`src/rtl/dtcu_pkg.sv`:
```
// Shared DTCU definitions: display-target FSM states and SSD1306 protocol constants.
package dtcu_pkg;

    typedef enum logic [2:0] {
        ST_IDLE,
        ST_ADDR,
        ST_ADDR_ACK,
        ST_CTRL,
        ST_CTRL_ACK,
        ST_PAYLOAD,
        ST_PAYLOAD_ACK,
        ST_IGNORE
    } i2c_tgt_state_t;

    localparam logic [6:0]  SSD_ADDR  = 7'h3C;
    localparam logic [7:0]  CTRL_CMD  = 8'h00;
    localparam logic [7:0]  CTRL_DATA = 8'h40;
    localparam int unsigned CO_BIT    = 7;
    localparam int unsigned DC_BIT    = 6;

endpackage

```
`src/rtl/i2c_bus_sync.sv`:
```
// Synchronizes SCL/SDA into the clk domain and emits registered edge and START/STOP pulses.
module i2c_bus_sync #(
    parameter int unsigned SYNC_STAGES = 2
) (
    input  logic clk,
    input  logic rst_n,
    input  logic scl_i,
    input  logic sda_i,
    output logic sda_o,
    output logic scl_rise_o,
    output logic scl_fall_o,
    output logic start_det_o,
    output logic stop_det_o
);

    logic [SYNC_STAGES-1:0] scl_sync_q;
    logic [SYNC_STAGES-1:0] sda_sync_q;
    logic                   scl_prev_q;
    logic                   sda_prev_q;
    logic                   scl_s;
    logic                   sda_s;

    assign scl_s = scl_sync_q[SYNC_STAGES-1];
    assign sda_s = sda_sync_q[SYNC_STAGES-1];

    // sda_o is registered alongside the pulses so a data bit lines up with its scl_rise_o.
    always_ff @(posedge clk or negedge rst_n) begin
        if (!rst_n) begin
            scl_sync_q  <= '1;
            sda_sync_q  <= '1;
            scl_prev_q  <= 1'b1;
            sda_prev_q  <= 1'b1;
            sda_o       <= 1'b1;
            scl_rise_o  <= 1'b0;
            scl_fall_o  <= 1'b0;
            start_det_o <= 1'b0;
            stop_det_o  <= 1'b0;
        end else begin
            scl_sync_q  <= {scl_sync_q[SYNC_STAGES-2:0], scl_i};
            sda_sync_q  <= {sda_sync_q[SYNC_STAGES-2:0], sda_i};
            scl_prev_q  <= scl_s;
            sda_prev_q  <= sda_s;
            sda_o       <= sda_s;
            scl_rise_o  <= scl_s & ~scl_prev_q;
            scl_fall_o  <= ~scl_s & scl_prev_q;
            start_det_o <= scl_s & scl_prev_q & sda_prev_q & ~sda_s;
            stop_det_o  <= scl_s & scl_prev_q & ~sda_prev_q & sda_s;
        end
    end

endmodule

```
`src/rtl/i2c_display_target.sv`:
```
// SSD1306-style I2C target: decodes address/control/payload bytes, ACKs, and drives
// frame-buffer write and command strobes.
module i2c_display_target
    import dtcu_pkg::*;
#(
    parameter logic [6:0]  DEV_ADDR    = SSD_ADDR,
    parameter int unsigned FB_ADDR_W   = 10,
    parameter int unsigned SYNC_STAGES = 2
) (
    input  logic                 clk,
    input  logic                 reset,
    input  logic                 SCL,
    input  logic                 SDA_IN,
    output logic                 SDA_OUT,
    output logic                 busy,
    output logic                 wr_en,
    output logic [FB_ADDR_W-1:0] wr_addr,
    output logic [7:0]           wr_data,
    output logic                 cmd_valid,
    output logic [7:0]           cmd_byte,
    output logic                 frame_done,
    output logic                 addr_nack
);

    logic sda_s, scl_rise, scl_fall, start_det, stop_det;

    i2c_bus_sync #(.SYNC_STAGES(SYNC_STAGES)) u_sync (
        .clk        (clk),
        .rst_n      (reset),
        .scl_i      (SCL),
        .sda_i      (SDA_IN),
        .sda_o      (sda_s),
        .scl_rise_o (scl_rise),
        .scl_fall_o (scl_fall),
        .start_det_o(start_det),
        .stop_det_o (stop_det)
    );

    i2c_tgt_state_t       state_q, ack_next_c;
    logic [2:0]           bit_cnt_q;
    logic [6:0]           shift_q;
    logic [7:0]           byte_d;
    logic                 co_q, dc_q;
    logic                 sda_out_q, busy_q, wr_en_q, cmd_valid_q, frame_done_q, addr_nack_q;
    logic [FB_ADDR_W-1:0] wr_addr_q;
    logic [7:0]           wr_data_q, cmd_byte_q;

    assign byte_d = {shift_q, sda_s};

    always_comb begin
        ack_next_c = ST_IDLE;
        case (state_q)
            ST_ADDR_ACK:    ack_next_c = ST_CTRL;
            ST_CTRL_ACK:    ack_next_c = ST_PAYLOAD;
            ST_PAYLOAD_ACK: ack_next_c = co_q ? ST_CTRL : ST_PAYLOAD;
            default:        ack_next_c = ST_IDLE;
        endcase
    end

    // STOP/START override everything, which also drops any partial byte and any ACK drive.
    always_ff @(posedge clk or negedge reset) begin
        if (!reset) begin
            state_q      <= ST_IDLE;
            bit_cnt_q    <= 3'd0;
            shift_q      <= 7'd0;
            co_q         <= 1'b0;
            dc_q         <= 1'b0;
            sda_out_q    <= 1'b1;
            busy_q       <= 1'b0;
            wr_en_q      <= 1'b0;
            wr_addr_q    <= '0;
            wr_data_q    <= 8'd0;
            cmd_valid_q  <= 1'b0;
            cmd_byte_q   <= 8'd0;
            frame_done_q <= 1'b0;
            addr_nack_q  <= 1'b0;
        end else begin
            wr_en_q      <= 1'b0;
            cmd_valid_q  <= 1'b0;
            frame_done_q <= 1'b0;
            addr_nack_q  <= 1'b0;
            if (wr_en_q) begin
                wr_addr_q    <= wr_addr_q + FB_ADDR_W'(1);
                frame_done_q <= &wr_addr_q;
            end
            if (stop_det) begin
                state_q   <= ST_IDLE;
                busy_q    <= 1'b0;
                sda_out_q <= 1'b1;
                bit_cnt_q <= 3'd0;
            end else if (start_det) begin
                state_q   <= ST_ADDR;
                busy_q    <= 1'b0;
                sda_out_q <= 1'b1;
                bit_cnt_q <= 3'd0;
            end else begin
                case (state_q)
                    ST_ADDR, ST_CTRL, ST_PAYLOAD: begin
                        if (scl_rise) begin
                            shift_q   <= byte_d[6:0];
                            bit_cnt_q <= bit_cnt_q + 3'd1;
                            if (bit_cnt_q == 3'd7) begin
                                if (state_q == ST_ADDR) begin
                                    if (byte_d[7:1] == DEV_ADDR && !byte_d[0]) begin
                                        busy_q  <= 1'b1;
                                        state_q <= ST_ADDR_ACK;
                                    end else begin
                                        addr_nack_q <= 1'b1;
                                        state_q     <= ST_IGNORE;
                                    end
                                end else if (state_q == ST_CTRL) begin
                                    co_q    <= byte_d[CO_BIT];
                                    dc_q    <= byte_d[DC_BIT];
                                    state_q <= ST_CTRL_ACK;
                                end else begin
                                    if (dc_q) begin
                                        wr_en_q   <= 1'b1;
                                        wr_data_q <= byte_d;
                                    end else begin
                                        cmd_valid_q <= 1'b1;
                                        cmd_byte_q  <= byte_d;
                                    end
                                    state_q <= ST_PAYLOAD_ACK;
                                end
                            end
                        end
                    end
                    // First SCL fall pulls SDA low, the next one (end of 9th clock) releases it.
                    ST_ADDR_ACK, ST_CTRL_ACK, ST_PAYLOAD_ACK: begin
                        if (scl_fall) begin
                            if (sda_out_q) begin
                                sda_out_q <= 1'b0;
                            end else begin
                                sda_out_q <= 1'b1;
                                state_q   <= ack_next_c;
                            end
                        end
                    end
                    default: begin
                    end
                endcase
            end
        end
    end

    assign SDA_OUT    = sda_out_q;
    assign busy       = busy_q;
    assign wr_en      = wr_en_q;
    assign wr_addr    = wr_addr_q;
    assign wr_data    = wr_data_q;
    assign cmd_valid  = cmd_valid_q;
    assign cmd_byte   = cmd_byte_q;
    assign frame_done = frame_done_q;
    assign addr_nack  = addr_nack_q;

endmodule

```
`config.mk`:
```
export PLATFORM = ihp-sg13g2
export DESIGN_NAME = i2c_display_target
export DESIGN_NICKNAME = d
export VERILOG_FILES = /design/src/rtl/dtcu_pkg.sv /design/src/rtl/i2c_bus_sync.sv /design/src/rtl/i2c_display_target.sv
export SDC_FILE = /design/constraint.sdc
export NUM_CORES = 1
export LEC_CHECK = 0
export BUFFER_PORTS_ARGS = -buffer_cell sg13g2_buf_1
export CORE_ASPECT_RATIO = 0.9
export CORE_MARGIN = 25
export CORE_UTILIZATION = 50
export DETAILED_ROUTE_END_ITERATION = 6
export PLACE_DENSITY = 0.82
export SLEW_MARGIN = 20
export SYNTH_ARGS = -nofsm -noshare
export SYNTH_HDL_FRONTEND = slang
export SYNTH_SLANG_ARGS = --single-unit
```
`constraint.sdc`:
```
create_clock -name clk -period 1.5 [get_ports clk]
set_clock_uncertainty 0.1 [all_clocks]
set_input_delay 0.075 -clock clk [delete_from_list [all_inputs] [get_ports clk]]
set_output_delay 0.075 -clock clk [all_outputs]
set_load 0.005 [all_outputs]
```
-- Word-level counts from Yosys, hierarchy flattened
Index checks and enable logic that the tools add are counted.
- flip-flop bits (word level): 57
- bits in latches: 0
- memory bits (writable): 0
- ROM bits: 0
- input bits: 4
- output and inout bits: 32
- word-level logic and storage cells: 125
- memories kept: 0
- add/sub/neg operators: 2
- $mul: 0
- div/mod/pow operators: 0
- order comparisons: 0
- eq/ne operators: 12
- shift operators: 0
- multiplexer cells: 52
- bitwise logic cells: 16
- reductions and logical operators: 21
- operators with widths (cell ; count):
    $mux W3 ; 13
    $mux W1 ; 36
    $reduce_bool A3 Y1 ; 7
    $reduce_and A8 Y1 ; 2
    $eq A3 B3 Y1 const B ; 4
    $add A10 B1 Y10 const B ; 1
    $reduce_and A10 Y1 ; 1
    $reduce_and A5 Y1 ; 2
    $not A1 Y1 ; 9
    $pmux W3 S3 ; 1
    $ne A4 B1 Y1 const B ; 2
    $ne A4 B2 Y1 const B ; 2
    $and A1 B1 Y1 ; 7
    $eq A7 B6 Y1 const B ; 1
    $reduce_and A7 Y1 ; 1
    $eq A3 B2 Y1 const B ; 2
    $pmux W3 S2 ; 1
    $reduce_or A3 Y1 ; 2
    $reduce_and A2 Y1 ; 2
    $reduce_and A4 Y1 ; 1
    $reduce_bool A4 Y1 ; 1
    $add A3 B1 Y3 const B ; 1
    $eq A3 B1 Y1 const B ; 1
    $mux W2 ; 1
    other kinds (2) ; 2

-- Depth between registers and ports, before layout
Gate-level depths: netlist (run 1).
- depth after elaboration: 9
- depth in mapped cells: 7
- depth with buffers taken out: 5

-- Cells and area by module
Synthesis (run 1) repeated with hierarchy kept, for this count alone.
- cells, all modules: 182
- area, all modules: 4303.8 sq um
- modules (own cells, without submodules) (module ; times used ; cells each ; area each (sq um) ; sequential area each (sq um)):
    i2c_display_target ; 1 ; 164 ; 3725.0 ; 2302.5
    i2c_bus_sync ; 1 ; 18 ; 578.8 ; 489.9

-- Least setup slack after synthesis (run 1)
OpenSTA, ideal clock, no wires.
- kind: reg-to-reg
- start point: register wr_addr_q[0] (netlist: wr_addr[0])
- end point: register wr_addr_q[9] (netlist: wr_addr[9])
- library setup time: 0.123 ns
- arrival time: 0.923 ns
- required time: 1.277 ns
- setup slack: 0.355 ns
- cell stages (with the launch flop): 6
- path buffers: 0
- path through: dfrbpq_1 and4_1 and2_2 and4_1 nand3_1 xnor2_1
- word-level cells in the longest chain between the ends: 1
- ends and longest elaborated chain (element ; RTL line ; source):
    start, declared ; i2c_display_target.sv:45 ; logic [FB_ADDR_W-1:0] wr_addr_q;
    start signal, assigned ; i2c_display_target.sv:83 ; wr_addr_q <= wr_addr_q + FB_ADDR_W'(1);
    $add A10 B1 Y10 ; i2c_display_target.sv:83 ;
Every way passes these cells.
A chain may end at the register's enable or synchronous reset.

-- Final worst setup path (run 1)
- start point: register state_q[0]
- end point: register state_q[2]
- word-level cells in the longest chain between the ends: 7
- ends and longest elaborated chain (element ; RTL line ; source):
    start, declared ; i2c_display_target.sv:39 ; i2c_tgt_state_t state_q, ack_next_c;
    start signal, assigned ; i2c_display_target.sv:135 ; state_q <= ack_next_c;
    $eq A3 B3 Y1 (tied with other cells) ; i2c_display_target.sv:52, i2c_display_target.sv:97 ;
    $pmux W3 S3 / $mux W3 (equally long branches) ; i2c_display_target.sv:52, i2c_display_target.sv:103 ;
    $mux W3, on equally long branches ; i2c_display_target.sv:131, i2c_display_target.sv:102 ;
    $mux W3, on equally long branches ; i2c_display_target.sv:130, i2c_display_target.sv:99 ;
    $pmux W3 S2 ; i2c_display_target.sv:97 ; case (state_q)
    $mux W3 ; i2c_display_target.sv:91 ; end else if (start_det) begin
    $mux W3 ; i2c_display_target.sv:86 ; if (stop_det) begin
Parallel ways exist; a longest one is shown, timed or not. The select of a mux whose other input is x is not followed.

==> reports/results.txt, run 1 <==
Status - finished, violations left
Violated checks - fanout limit
CTS resizes - 0
CTS Sinks - 57
Yosys warning count - 1
Crit start category - register
Maximum clock frequency - 768 MHz
DRT Pass-1 Iters - 4
Hold_sp - u_sync.sda_sync_q[0]
Worst-Margin Slew - 0.255 ns
Residual DRC - 0
Worst EP required - 1.59 ns
Synthesis-stage register bit count - 57
Num CTS Buffers - 17
# setup viols final - 0
Core area - 7900 um^2
Die width - 145 um
Max-fanout violation count - 1
Antenna cells - 0
CTS root buffer - buf_4
Initial antenna violation count - 0
Critical path class - reg2reg
WP data arrival - 1.39 ns
Io pins - 36
Vias - 1458
Total grt overflow - 0
Fraction of layout cells with a size suffix above 1 - 8.06%
PwrDens - 761 nW/um^2
Post-CTS Setup Bufs - 0
Total track usage - 4.67%
Setup TNS - 0 ns
Placement Cell Area - 4430 um^2
CP most frequent cell - a21oi_1
Critical-path cell list - inv_1 > a21oi_1 > buf_1 > a22oi_1 > or3_1 > a21oi_1
Area occupied by multi-input gates - 1190 um^2
FF+latch area - 2790 um^2
Slew Viols, Final - 0
Cells after Synth - 172
Leakage - 218 nW
Synthesis-to-layout area growth - 19.5%
Hold-fix buffers, CTS - 3
CTS tree - done
First-pass GRT wire length - 9970 um
Worst Setup EP - state_q[2]
Most frequent cell after synthesis - dfrbpq_1
CP max FO - 7
Syn avg cell area - 23.9 um^2
Routed Antenna Nets - 0
Worst path max stage delay - 0.25 ns
Clock latency on the worst-skew pair - 0.33 ns
Dpl hpwl - 4740 um
Initial core utilization - 51.9%
CTS clk-pin slew, worst paths - 0.03 ns
RD Place Congestion - 0.502
Distinct cells, synth - 25
Synth Flop Type - dfrbpq_1
Row cnt - 22
Die Ht - 136 um
Endpoint class of the critical path - register
Critical-path top delay cell - dfrbpq_1
Final WL - 6260 um
Min-Delay Path Class - reg2reg
Max Cap Viol - 0
Initial DRC Count - 57
Syn nets - 176
Fin. Hold Viols - 0
Final min period - 1.30 ns
Seq/Total Area, Yosys - 68.1%
Final period util - 86.7%
Post-synth top area cell - dfrbpq_1
Unrepaired setup endpoints after global routing - false
Most common library cells after synthesis - dfrbpq_1, mux2_1, nor2_1
Vias/cell - 5.88
Post-synth top area share - 68.1%
CP startpoint - state_q[0]
Largest net degree at the start of global routing - 17
Wire per inst - 25.2 um
Bufs on Longest Clock Path - 2
Peak supply drop - 4540 uV
Reg2Reg Capture Point - state_q[2]
Design area - 4900 um^2
Fillers - 390
I/O Buffers - 35
H-tree Lvls - 4
Synthesized area - 4100 um^2
Vias in the first global route - 1551
Net count, final - 247
Dominant cells by area after synthesis - dfrbpq_1, mux2_1, xnor2_1
R2R Path Start - state_q[0]
Slew margin rel. - 89.8%
DIE AREA - 19800 um^2
R2R depth - 6
TAP cells - 0
Reg-to-reg setup timing slack - 0.20 ns
where the power goes:
| group | internal [mW] | total (mW) | switching, mW |
|---|---|---|---|
| registers | 2.23 | 2.33 | 0.102 |
| logic | 0.0914 | 0.158 | 0.0665 |
| clock network | 0.815 | 1.25 | 0.432 |
logic make-up (layout without fill, tap and decap cells):
logic type / Yosys count / count (layout) / share of synthesized area, %
compound gates: 14 / 14 / 3.14
xor+xnor: 14 / 14 / 4.95
buf+inv: 14 / 90 / 2.92
flops: 57 / 57 / 68.1
mux: 20 / 20 / 8.85
simple gates: 53 / 53 / 12.1
flip-flops by register name (all words and copies together), names as in the netlist, 2 cells and up:
register,cells
bit_cnt_q,3
cmd_byte,8
shift_q,7
state_q,3
u_sync.scl_sync_q,2
u_sync.sda_sync_q,2
wr_addr,10
wr_data,8
critical path: cells and delay by family, from the launching register on:
kind                   cells  cell delay (ns)
flip-flops                 1             0.25
AO/OA/AOI/OAI              3             0.39
buffers and inverters      2             0.25
AND/OR/NAND/NOR            1             0.17
layout make-up:
cell class,count,area share (%)
repair buffers,56,8.92
clock inverters,7,0.777
inverters,10,1.11
flip-flops and latches,57,56.9
multi-input cells,101,24.3
clock buffers,17,7.99
placed cells by master, fill, tap and decap left out, types with 5 or more instances in the layout:
cell type and instances:
and4_1 5, buf_1 51, xnor2_1 7, nor2_1 11
inv_1 17, nand3_1 6, xor2_1 7, dfrbpq_1 57
buf_8 16, a21oi_1 9, mux2_1 20, nand2_1 9
metal layers:
metal | part of all wire (%) | GRT usage, % | wire length [um]
Metal2 | 55 | 12.4 | 3470
Metal3 | 43 | 6.95 | 2660
Metal4 | 2.0 | 0.0962 | 123
Metal5 | 0 | 0 | 0
how the worst min path moves through the flow:
stage          depth (start not counted)                    to
3_3_place_gp                           2  u_sync.sda_sync_q[0]
6_report                               0  u_sync.sda_sync_q[1]
5_1_grt                                0  u_sync.sda_sync_q[1]
3_5_place_dp                           2  u_sync.scl_sync_q[0]
4_1_cts                                0  u_sync.sda_sync_q[1]
2_1_floorplan                          1  u_sync.scl_sync_q[0]
through the flow:
stage	setup WS (ns)	util, %	power [mW]	hold WS (ns)	instances
6_report	0.199	62.1	3.73	0.0922	248
5_1_grt	0.112	62.1	3.86	0.102	248
4_1_cts	0.210	62.1	3.76	0.0925	248
3_5_place_dp	0.213	56.0	2.50	0.0841	221
3_3_place_gp	0.263	56.0	2.49	0.0812	221
2_1_floorplan	0.355	-	2.43	0.0258	172
No activity file was read; power rests on OpenSTA's default activity.
==> inputs of run 2 (changes only) <==
--- a/config.mk
+++ b/config.mk
@@ -14,4 +14,5 @@
 export SLEW_MARGIN = 20
 export SYNTH_ARGS = -nofsm -noshare
 export SYNTH_HDL_FRONTEND = slang
+export SYNTH_HIERARCHICAL = 1
 export SYNTH_SLANG_ARGS = --single-unit
==> reports/results.txt, run 2 <==
DRT Pass-1 Iters - 4 (unchanged)
Seq/Total Area, Yosys - 64.9% (-3.2 points)
Setup TNS - 0 ns (unchanged)
Wire per inst - 24.6 um (-2.6%)
H-tree Lvls - 4 (unchanged)
Synthesis-to-layout area growth - 18.8%
Worst EP required - 1.61 ns (+0.02 ns)
Distinct cells, synth - 30 (+20%)
CTS clk-pin slew, worst paths - 0.03 ns (about the same)
Most frequent cell after synthesis - dfrbpq_1
CTS root buffer - buf_4
CTS resizes - 0 (unchanged)
Dominant cells by area after synthesis - dfrbpq_1, mux2_1, xnor2_1
WP data arrival - 1.44 ns (+0.05 ns)
Endpoint class of the critical path - register
Synthesized area - 4300 um^2 (+4.9%)
Leakage - 217 nW (-0.44%)
Final Power - 3.75 mW (+0.55%)
Critical-path top delay cell - dfrbpq_1
Fin. Hold Viols - 0 (unchanged)
Violated checks - fanout limit
Routed Antenna Nets - 0 (unchanged)
Initial core utilization - 53.4% (+1.5 points)
Syn nets - 186 (+5.7%)
Antenna cells - 0 (unchanged)
Commonest non-fill, non-tap cell in the layout - dfrbpq_1
Min-Delay Path Class - reg2reg
Vias/cell - 5.80 (-1.4%)
Fraction of layout cells with a size suffix above 1 - 10.0% (+2.0 points)
Post-CTS Setup Bufs - 0 (unchanged)
Synth Flop Type - dfrbpq_1
Final WL - 6360 um (+1.7%)
Post-synth top area share - 64.9% (-3.2 points)
Most frequent cells in the layout - dfrbpq_1, buf_1, mux2_1, buf_8, inv_1
Largest net degree at the start of global routing - 17 (unchanged)
Critical-path cell list - nand2_1 > nand3_1 > nor4_2 > buf_2 > mux2_1
CTS tree - done
Total grt overflow - 0 (unchanged)
RD Place Congestion - 0.479 (-4.6%)
Yosys warning count - 4 (+3)
Vias in the first global route - 1668 (+7.5%)
Max Cap Viol - 0 (unchanged)
Initial DRC Count - 79 (+39%)
Clock latency on the worst-skew pair - 0.32 ns (about the same)
Total track usage - 4.76% (+0.083 points)
Fillers - 380 (-2.6%)
I/O Buffers - 35 (unchanged)
Final period util - 88.9% (+2.2 points)
Critical path class - reg2reg
Post-synth top area cell - dfrbpq_1
Slew Viols, Final - 0 (unchanged)
Initial antenna violation count - 0 (unchanged)
Max-fanout violation count - 1 (unchanged)
Peak supply drop - 3960 uV (-13%)
Die Ht - 138 um (+1.5%)
Crit start category - register
Row cnt - 22 (unchanged)
Unrepaired setup endpoints after global routing - false
TAP cells - 0 (unchanged)
Bufs on Longest Clock Path - 2 (unchanged)
Synthesis-stage register bit count - 57 (unchanged)
Worst-Margin Slew - 0.229 ns (-0.0260 ns)
Maximum clock frequency - 750 MHz (-2.5%)
Net count, final - 258 (+4.5%)
Dpl hpwl - 4850 um (+2.4%)
DIE AREA - 20400 um^2 (+3.1%)
Hold-fix buffers, CTS - 3 (unchanged)
Num CTS Buffers - 17 (unchanged)
Vias - 1502 (+3.0%)
Syn avg cell area - 23.6 um^2 (-0.85%)
First-pass GRT wire length - 10700 um (+7.2%)
Number of flip-flops under the largest register name - 10 (unchanged)
Worst path max stage delay - 0.23 ns (-0.02 ns)
Die width - 148 um (+1.6%)
# setup viols final - 0 (unchanged)
Cells after Synth - 182 (+5.8%)
CP max FO - 8 (+1)
PwrDens - 735 nW/um^2 (-3.5%)
CTS Sinks - 57 (unchanged)
Final min period - 1.33 ns (+0.0328 ns)
Most common library cells after synthesis - dfrbpq_1, mux2_1, nor2_1
Reg-to-reg setup timing slack - 0.17 ns (-0.03 ns)
Slew margin rel. - 90.9% (+1.0 points)
Status - finished, violations left
Io pins - 36 (unchanged)
Core area - 8060 um^2 (+2.0%)
Residual DRC - 0 (unchanged)
## run 2: kinds of logic after synthesis
family | synth area share, %
simple gates | 15.2
flops | 64.9
mux | 10.5
xor+xnor | 4.72
buf+inv | 3.04
compound gates | 1.60
## run 2: final timing paths
| kind | start | end | cells past startpoint |
|---|---|---|---|
| min in group asynchronous | reset | wr_en | 2 |
| worst max-delay path | state_q[2] | cmd_byte[5] | 5 |
| worst min register to register | u_sync/sda_sync_q[0] | u_sync/sda_sync_q[1] | 0 |
| worst min-delay path | u_sync/sda_sync_q[0] | u_sync/sda_sync_q[1] | 0 |
| worst max register to register | state_q[2] | cmd_byte[5] | 5 |
| max in group asynchronous | reset | state_q[1] | 4 |
## run 2: area by class of cell
class	instances	area, um^2	share of cell area [%]
clock buffers	17	392	7.67
clock inverters	7	38.1	0.745
inverters	9	54.4	1.06
multi-input cells	111	1380	27.0
flip-flops and latches	57	2790	54.6
repair buffers	58	454	8.87
## run 2: critical path: cells and delay by family (launching register included)
kind | cells | cell delay (ns)
buf+inv | 1 | 0.20
flops | 1 | 0.23
mux | 1 | 0.19
simple gates | 3 | 0.50
## run 2: where the power goes
group | switching [mW] | internal [mW] | total, mW
Combinational | 0.0765 | 0.103 | 0.180
Sequential | 0.101 | 2.23 | 2.33
Clock | 0.426 | 0.814 | 1.24
## run 2: layer usage
layer / up-vias / track usage [%] / wire length (um)
Metal5: - / 0 / 0
Metal4: 0 / 0 / 58
Metal3: 13 / 7.18 / 2690
Metal2: 659 / 12.4 / 3620
Metal1: 830 / - / -
## run 2: through the flow
step	area, um^2	utilization [%]	setup WS [ns]	hold slack [ns]	cells
6_report	5110	63.4	0.166	0.0919	259
4_1_cts	5110	63.4	0.169	0.0920	259
3_3_place_gp	4630	57.4	0.231	0.0832	232
2_1_floorplan	4300	-	0.259	0.0258	182
5_1_grt	5110	63.4	0.0718	0.0957	259
3_5_place_dp	4630	57.4	0.178	0.0842	232
==> inputs of run 3 (changes only) <==
--- a/config.mk
+++ b/config.mk
@@ -6,7 +6,6 @@
 export NUM_CORES = 1
 export LEC_CHECK = 0
 export BUFFER_PORTS_ARGS = -buffer_cell sg13g2_buf_1
-export CORE_ASPECT_RATIO = 0.9
 export CORE_MARGIN = 25
 export CORE_UTILIZATION = 50
 export DETAILED_ROUTE_END_ITERATION = 6
==> reports/results.txt, run 3 (synthesis results as in run 2) <==
Status - finished, violations left
Violated checks - fanout limit
Wire per inst - 27.3 um (+11%)
CP startpoint - state_q[2]
Final period util - 93.5% (+4.5 points)
Critical path class - reg2reg
Total placed cells including tap cells - 229 (-1.3%)
Peak supply drop - 6880 uV (+74%)
Final WL - 6990 um (+9.9%)
Metal3 Usage GRT - 7.39% (+0.21 points)
WP data arrival - 1.51 ns (+0.07 ns)
TAP cells - 0 (unchanged)
Slew margin rel. - 90.4% (-0.45 points)
First-pass GRT wire length - 11300 um (+5.9%)
CTS tree - done
NetSw - 619 uW (+2.4%)
Largest net degree at the start of global routing - 17 (unchanged)
Total track usage - 5.28% (+0.52 points)
Clock latency on the worst-skew pair - 0.32 ns (about the same)
Final Power - 3.77 mW (+0.41%)
Synthesis-to-layout area growth - 18.7% (about the same)
Post-layout util - 61.1% (-2.3 points)
Initial core utilization - 51.5% (-1.9 points)
CTS clk-pin slew, worst paths - 0.03 ns (about the same)
CTS Sinks - 57 (unchanged)
Dpl hpwl - 5030 um (+3.7%)
CTS root buffer - buf_4
Setup TNS - 0 ns (unchanged)
GR Metal2 Demand/Resource - 14.6% (+2.2 points)
Worst EP required - 1.60 ns (about the same)
Combinational Power Share - 5.0% (+0.2 points)
Fraction of layout cells with a size suffix above 1 - 10.2% (+0.12 points)
Most frequent cells in the layout - dfrbpq_1, buf_1, mux2_1, buf_8, inv_1
CTS resizes - 0 (unchanged)
Crit start category - register
Post-CTS Setup Bufs - 0 (unchanged)
Maximum clock frequency - 713 MHz (-4.8%)
Vias - 1568 (+4.4%)
Slew Viols, Final - 0 (unchanged)
DRT Pass-1 Iters - 4 (unchanged)
Net Sw Frac - 16.4% (+0.32 points)
Routed Antenna Nets - 0 (unchanged)
# setup viols final - 0 (unchanged)
Num CTS Buffers - 17 (unchanged)
Number of flip-flops under the largest register name - 10 (unchanged)
R2R Path Start - state_q[2]
CP max FO - 8 (unchanged)
Commonest non-fill, non-tap cell in the layout - dfrbpq_1
Io pins - 36 (unchanged)
Crit path max-delay family - simple AND/OR/NAND/NOR gates
Min-Delay Path Class - reg2reg
Initial DRC Count - 116 (+47%)
H-tree Lvls - 4 (unchanged)
Max Cap Viol - 0 (unchanged)
Final min period - 1.40 ns (+0.0680 ns)
Max-fanout violation count - 1 (unchanged)
Metal4 usage - 0% (unchanged)
Setup slack after layout - 0.0979 ns (-0.0680 ns)
Initial antenna violation count - 0 (unchanged)
Core area - 8360 um^2 (+3.7%)
Sequential share of power - 62.0% (-0.2 points)
Post-Place Worst Slack - 0.141 ns (-0.0374 ns)
RD Place Congestion - 0.499 (+4.1%)
Bufs on Longest Clock Path - 2 (unchanged)
Total grt overflow - 0 (unchanged)
Leakage - 237 nW (+9.2%)
Critical-path cell list - nand2_1 > nand3_1 > or4_1 > buf_4 > mux2_1
Net count, final - 255 (-1.2%)
WP buf/inv - 1 (unchanged)
Internal power - 3.15 mW (about the same)
Die width - 143 um (-3.4%)
Hold_sp - u_sync/sda_sync_q[0]
DIE AREA - 20400 um^2 (about the same)
Vias in the first global route - 1695 (+1.6%)
Residual DRC - 0 (unchanged)
GRT busiest layer - Metal2
Critical-path top delay cell - or4_1
Fin cells - 256 (-1.2%)
Clk pwr share - 33.0% (about the same)
Antenna cells - 0 (unchanged)
PwrDens - 738 nW/um^2 (+0.44%)
Vias/cell - 6.13 (+5.6%)
I/O Buffers - 35 (unchanged)
Fin. Hold Viols - 0 (unchanged)
Unrepaired setup endpoints after global routing - false
Die Ht - 143 um (+3.4%)
Row cnt - 24 (+9.1%)
Worst-Margin Slew - 0.240 ns (+0.0113 ns)
Endpoint class of the critical path - register
Worst path max stage delay - 0.35 ns (+0.12 ns)
-- run 3: cell count changes in the layout (fill, tap and decap cells not counted) --
cell and delta:
buf_1 -3, buf_2 -2, buf_4 +1, buf_8 +1
-- run 3: worst paths after layout --
path | endpoint | slack [ns] | cells after the start
setup / recovery | wr_data[5] | 0.1 | 5
hold / removal | u_sync/sda_sync_q[1] | 0.09 | 0
setup reg to reg | wr_data[5] | 0.1 | 5
hold reg to reg | u_sync/sda_sync_q[1] | 0.09 | 0
max in group asynchronous | u_sync/sda_sync_q[0] | 0.57 | 4
min in group asynchronous | cmd_byte[0] | 0.36 | 2
-- run 3: layout make-up --
| class | instances | area [um^2] |
|---|---|---|
| flip-flops and latches | 57 | 2790 |
| inverters | 9 | 54.4 |
| clock inverters | 7 | 38.1 |
| multi-input cells | 111 | 1380 |
| clock buffers | 17 | 392 |
| repair buffers | 55 | 452 |
| fillers | 406 | 3250 |
-- run 3: repair_timing --
item                                   4_1_cts  5_1_grt
endpoints found under the hold margin        7        0
setup endpoints to repair                    0        0
hold buffers                                 3        0
-- run 3: through the flow --
stage                     hold slack (ns)  instance area [um^2]
after floorplan                    0.0258                  4300
after global placement             0.0813                  4630
after detailed placement           0.0851                  4630
after CTS                          0.0950                  5110
after global routing                0.106                  5110
final                              0.0938                  5110
-- run 3: power groups by stage --
stage,registers [mW],logic [mW],clock network [mW]
floorplan,2.32,0.142,0
global placement,2.35,0.173,0
detailed placement,2.36,0.179,0
CTS,2.34,0.188,1.26
global route,2.36,0.210,1.33
finish,2.34,0.189,1.24
-- run 3: per-layer routing --
| layer | routed length, um | vias up | part of all wire, % |
|---|---|---|---|
| Metal5 | 0 | - | 0 |
| Metal4 | 217 | 0 | 3.1 |
| Metal3 | 2710 | 36 | 39 |
| Metal2 | 4070 | 709 | 58 |
| Metal1 | - | 823 | - |
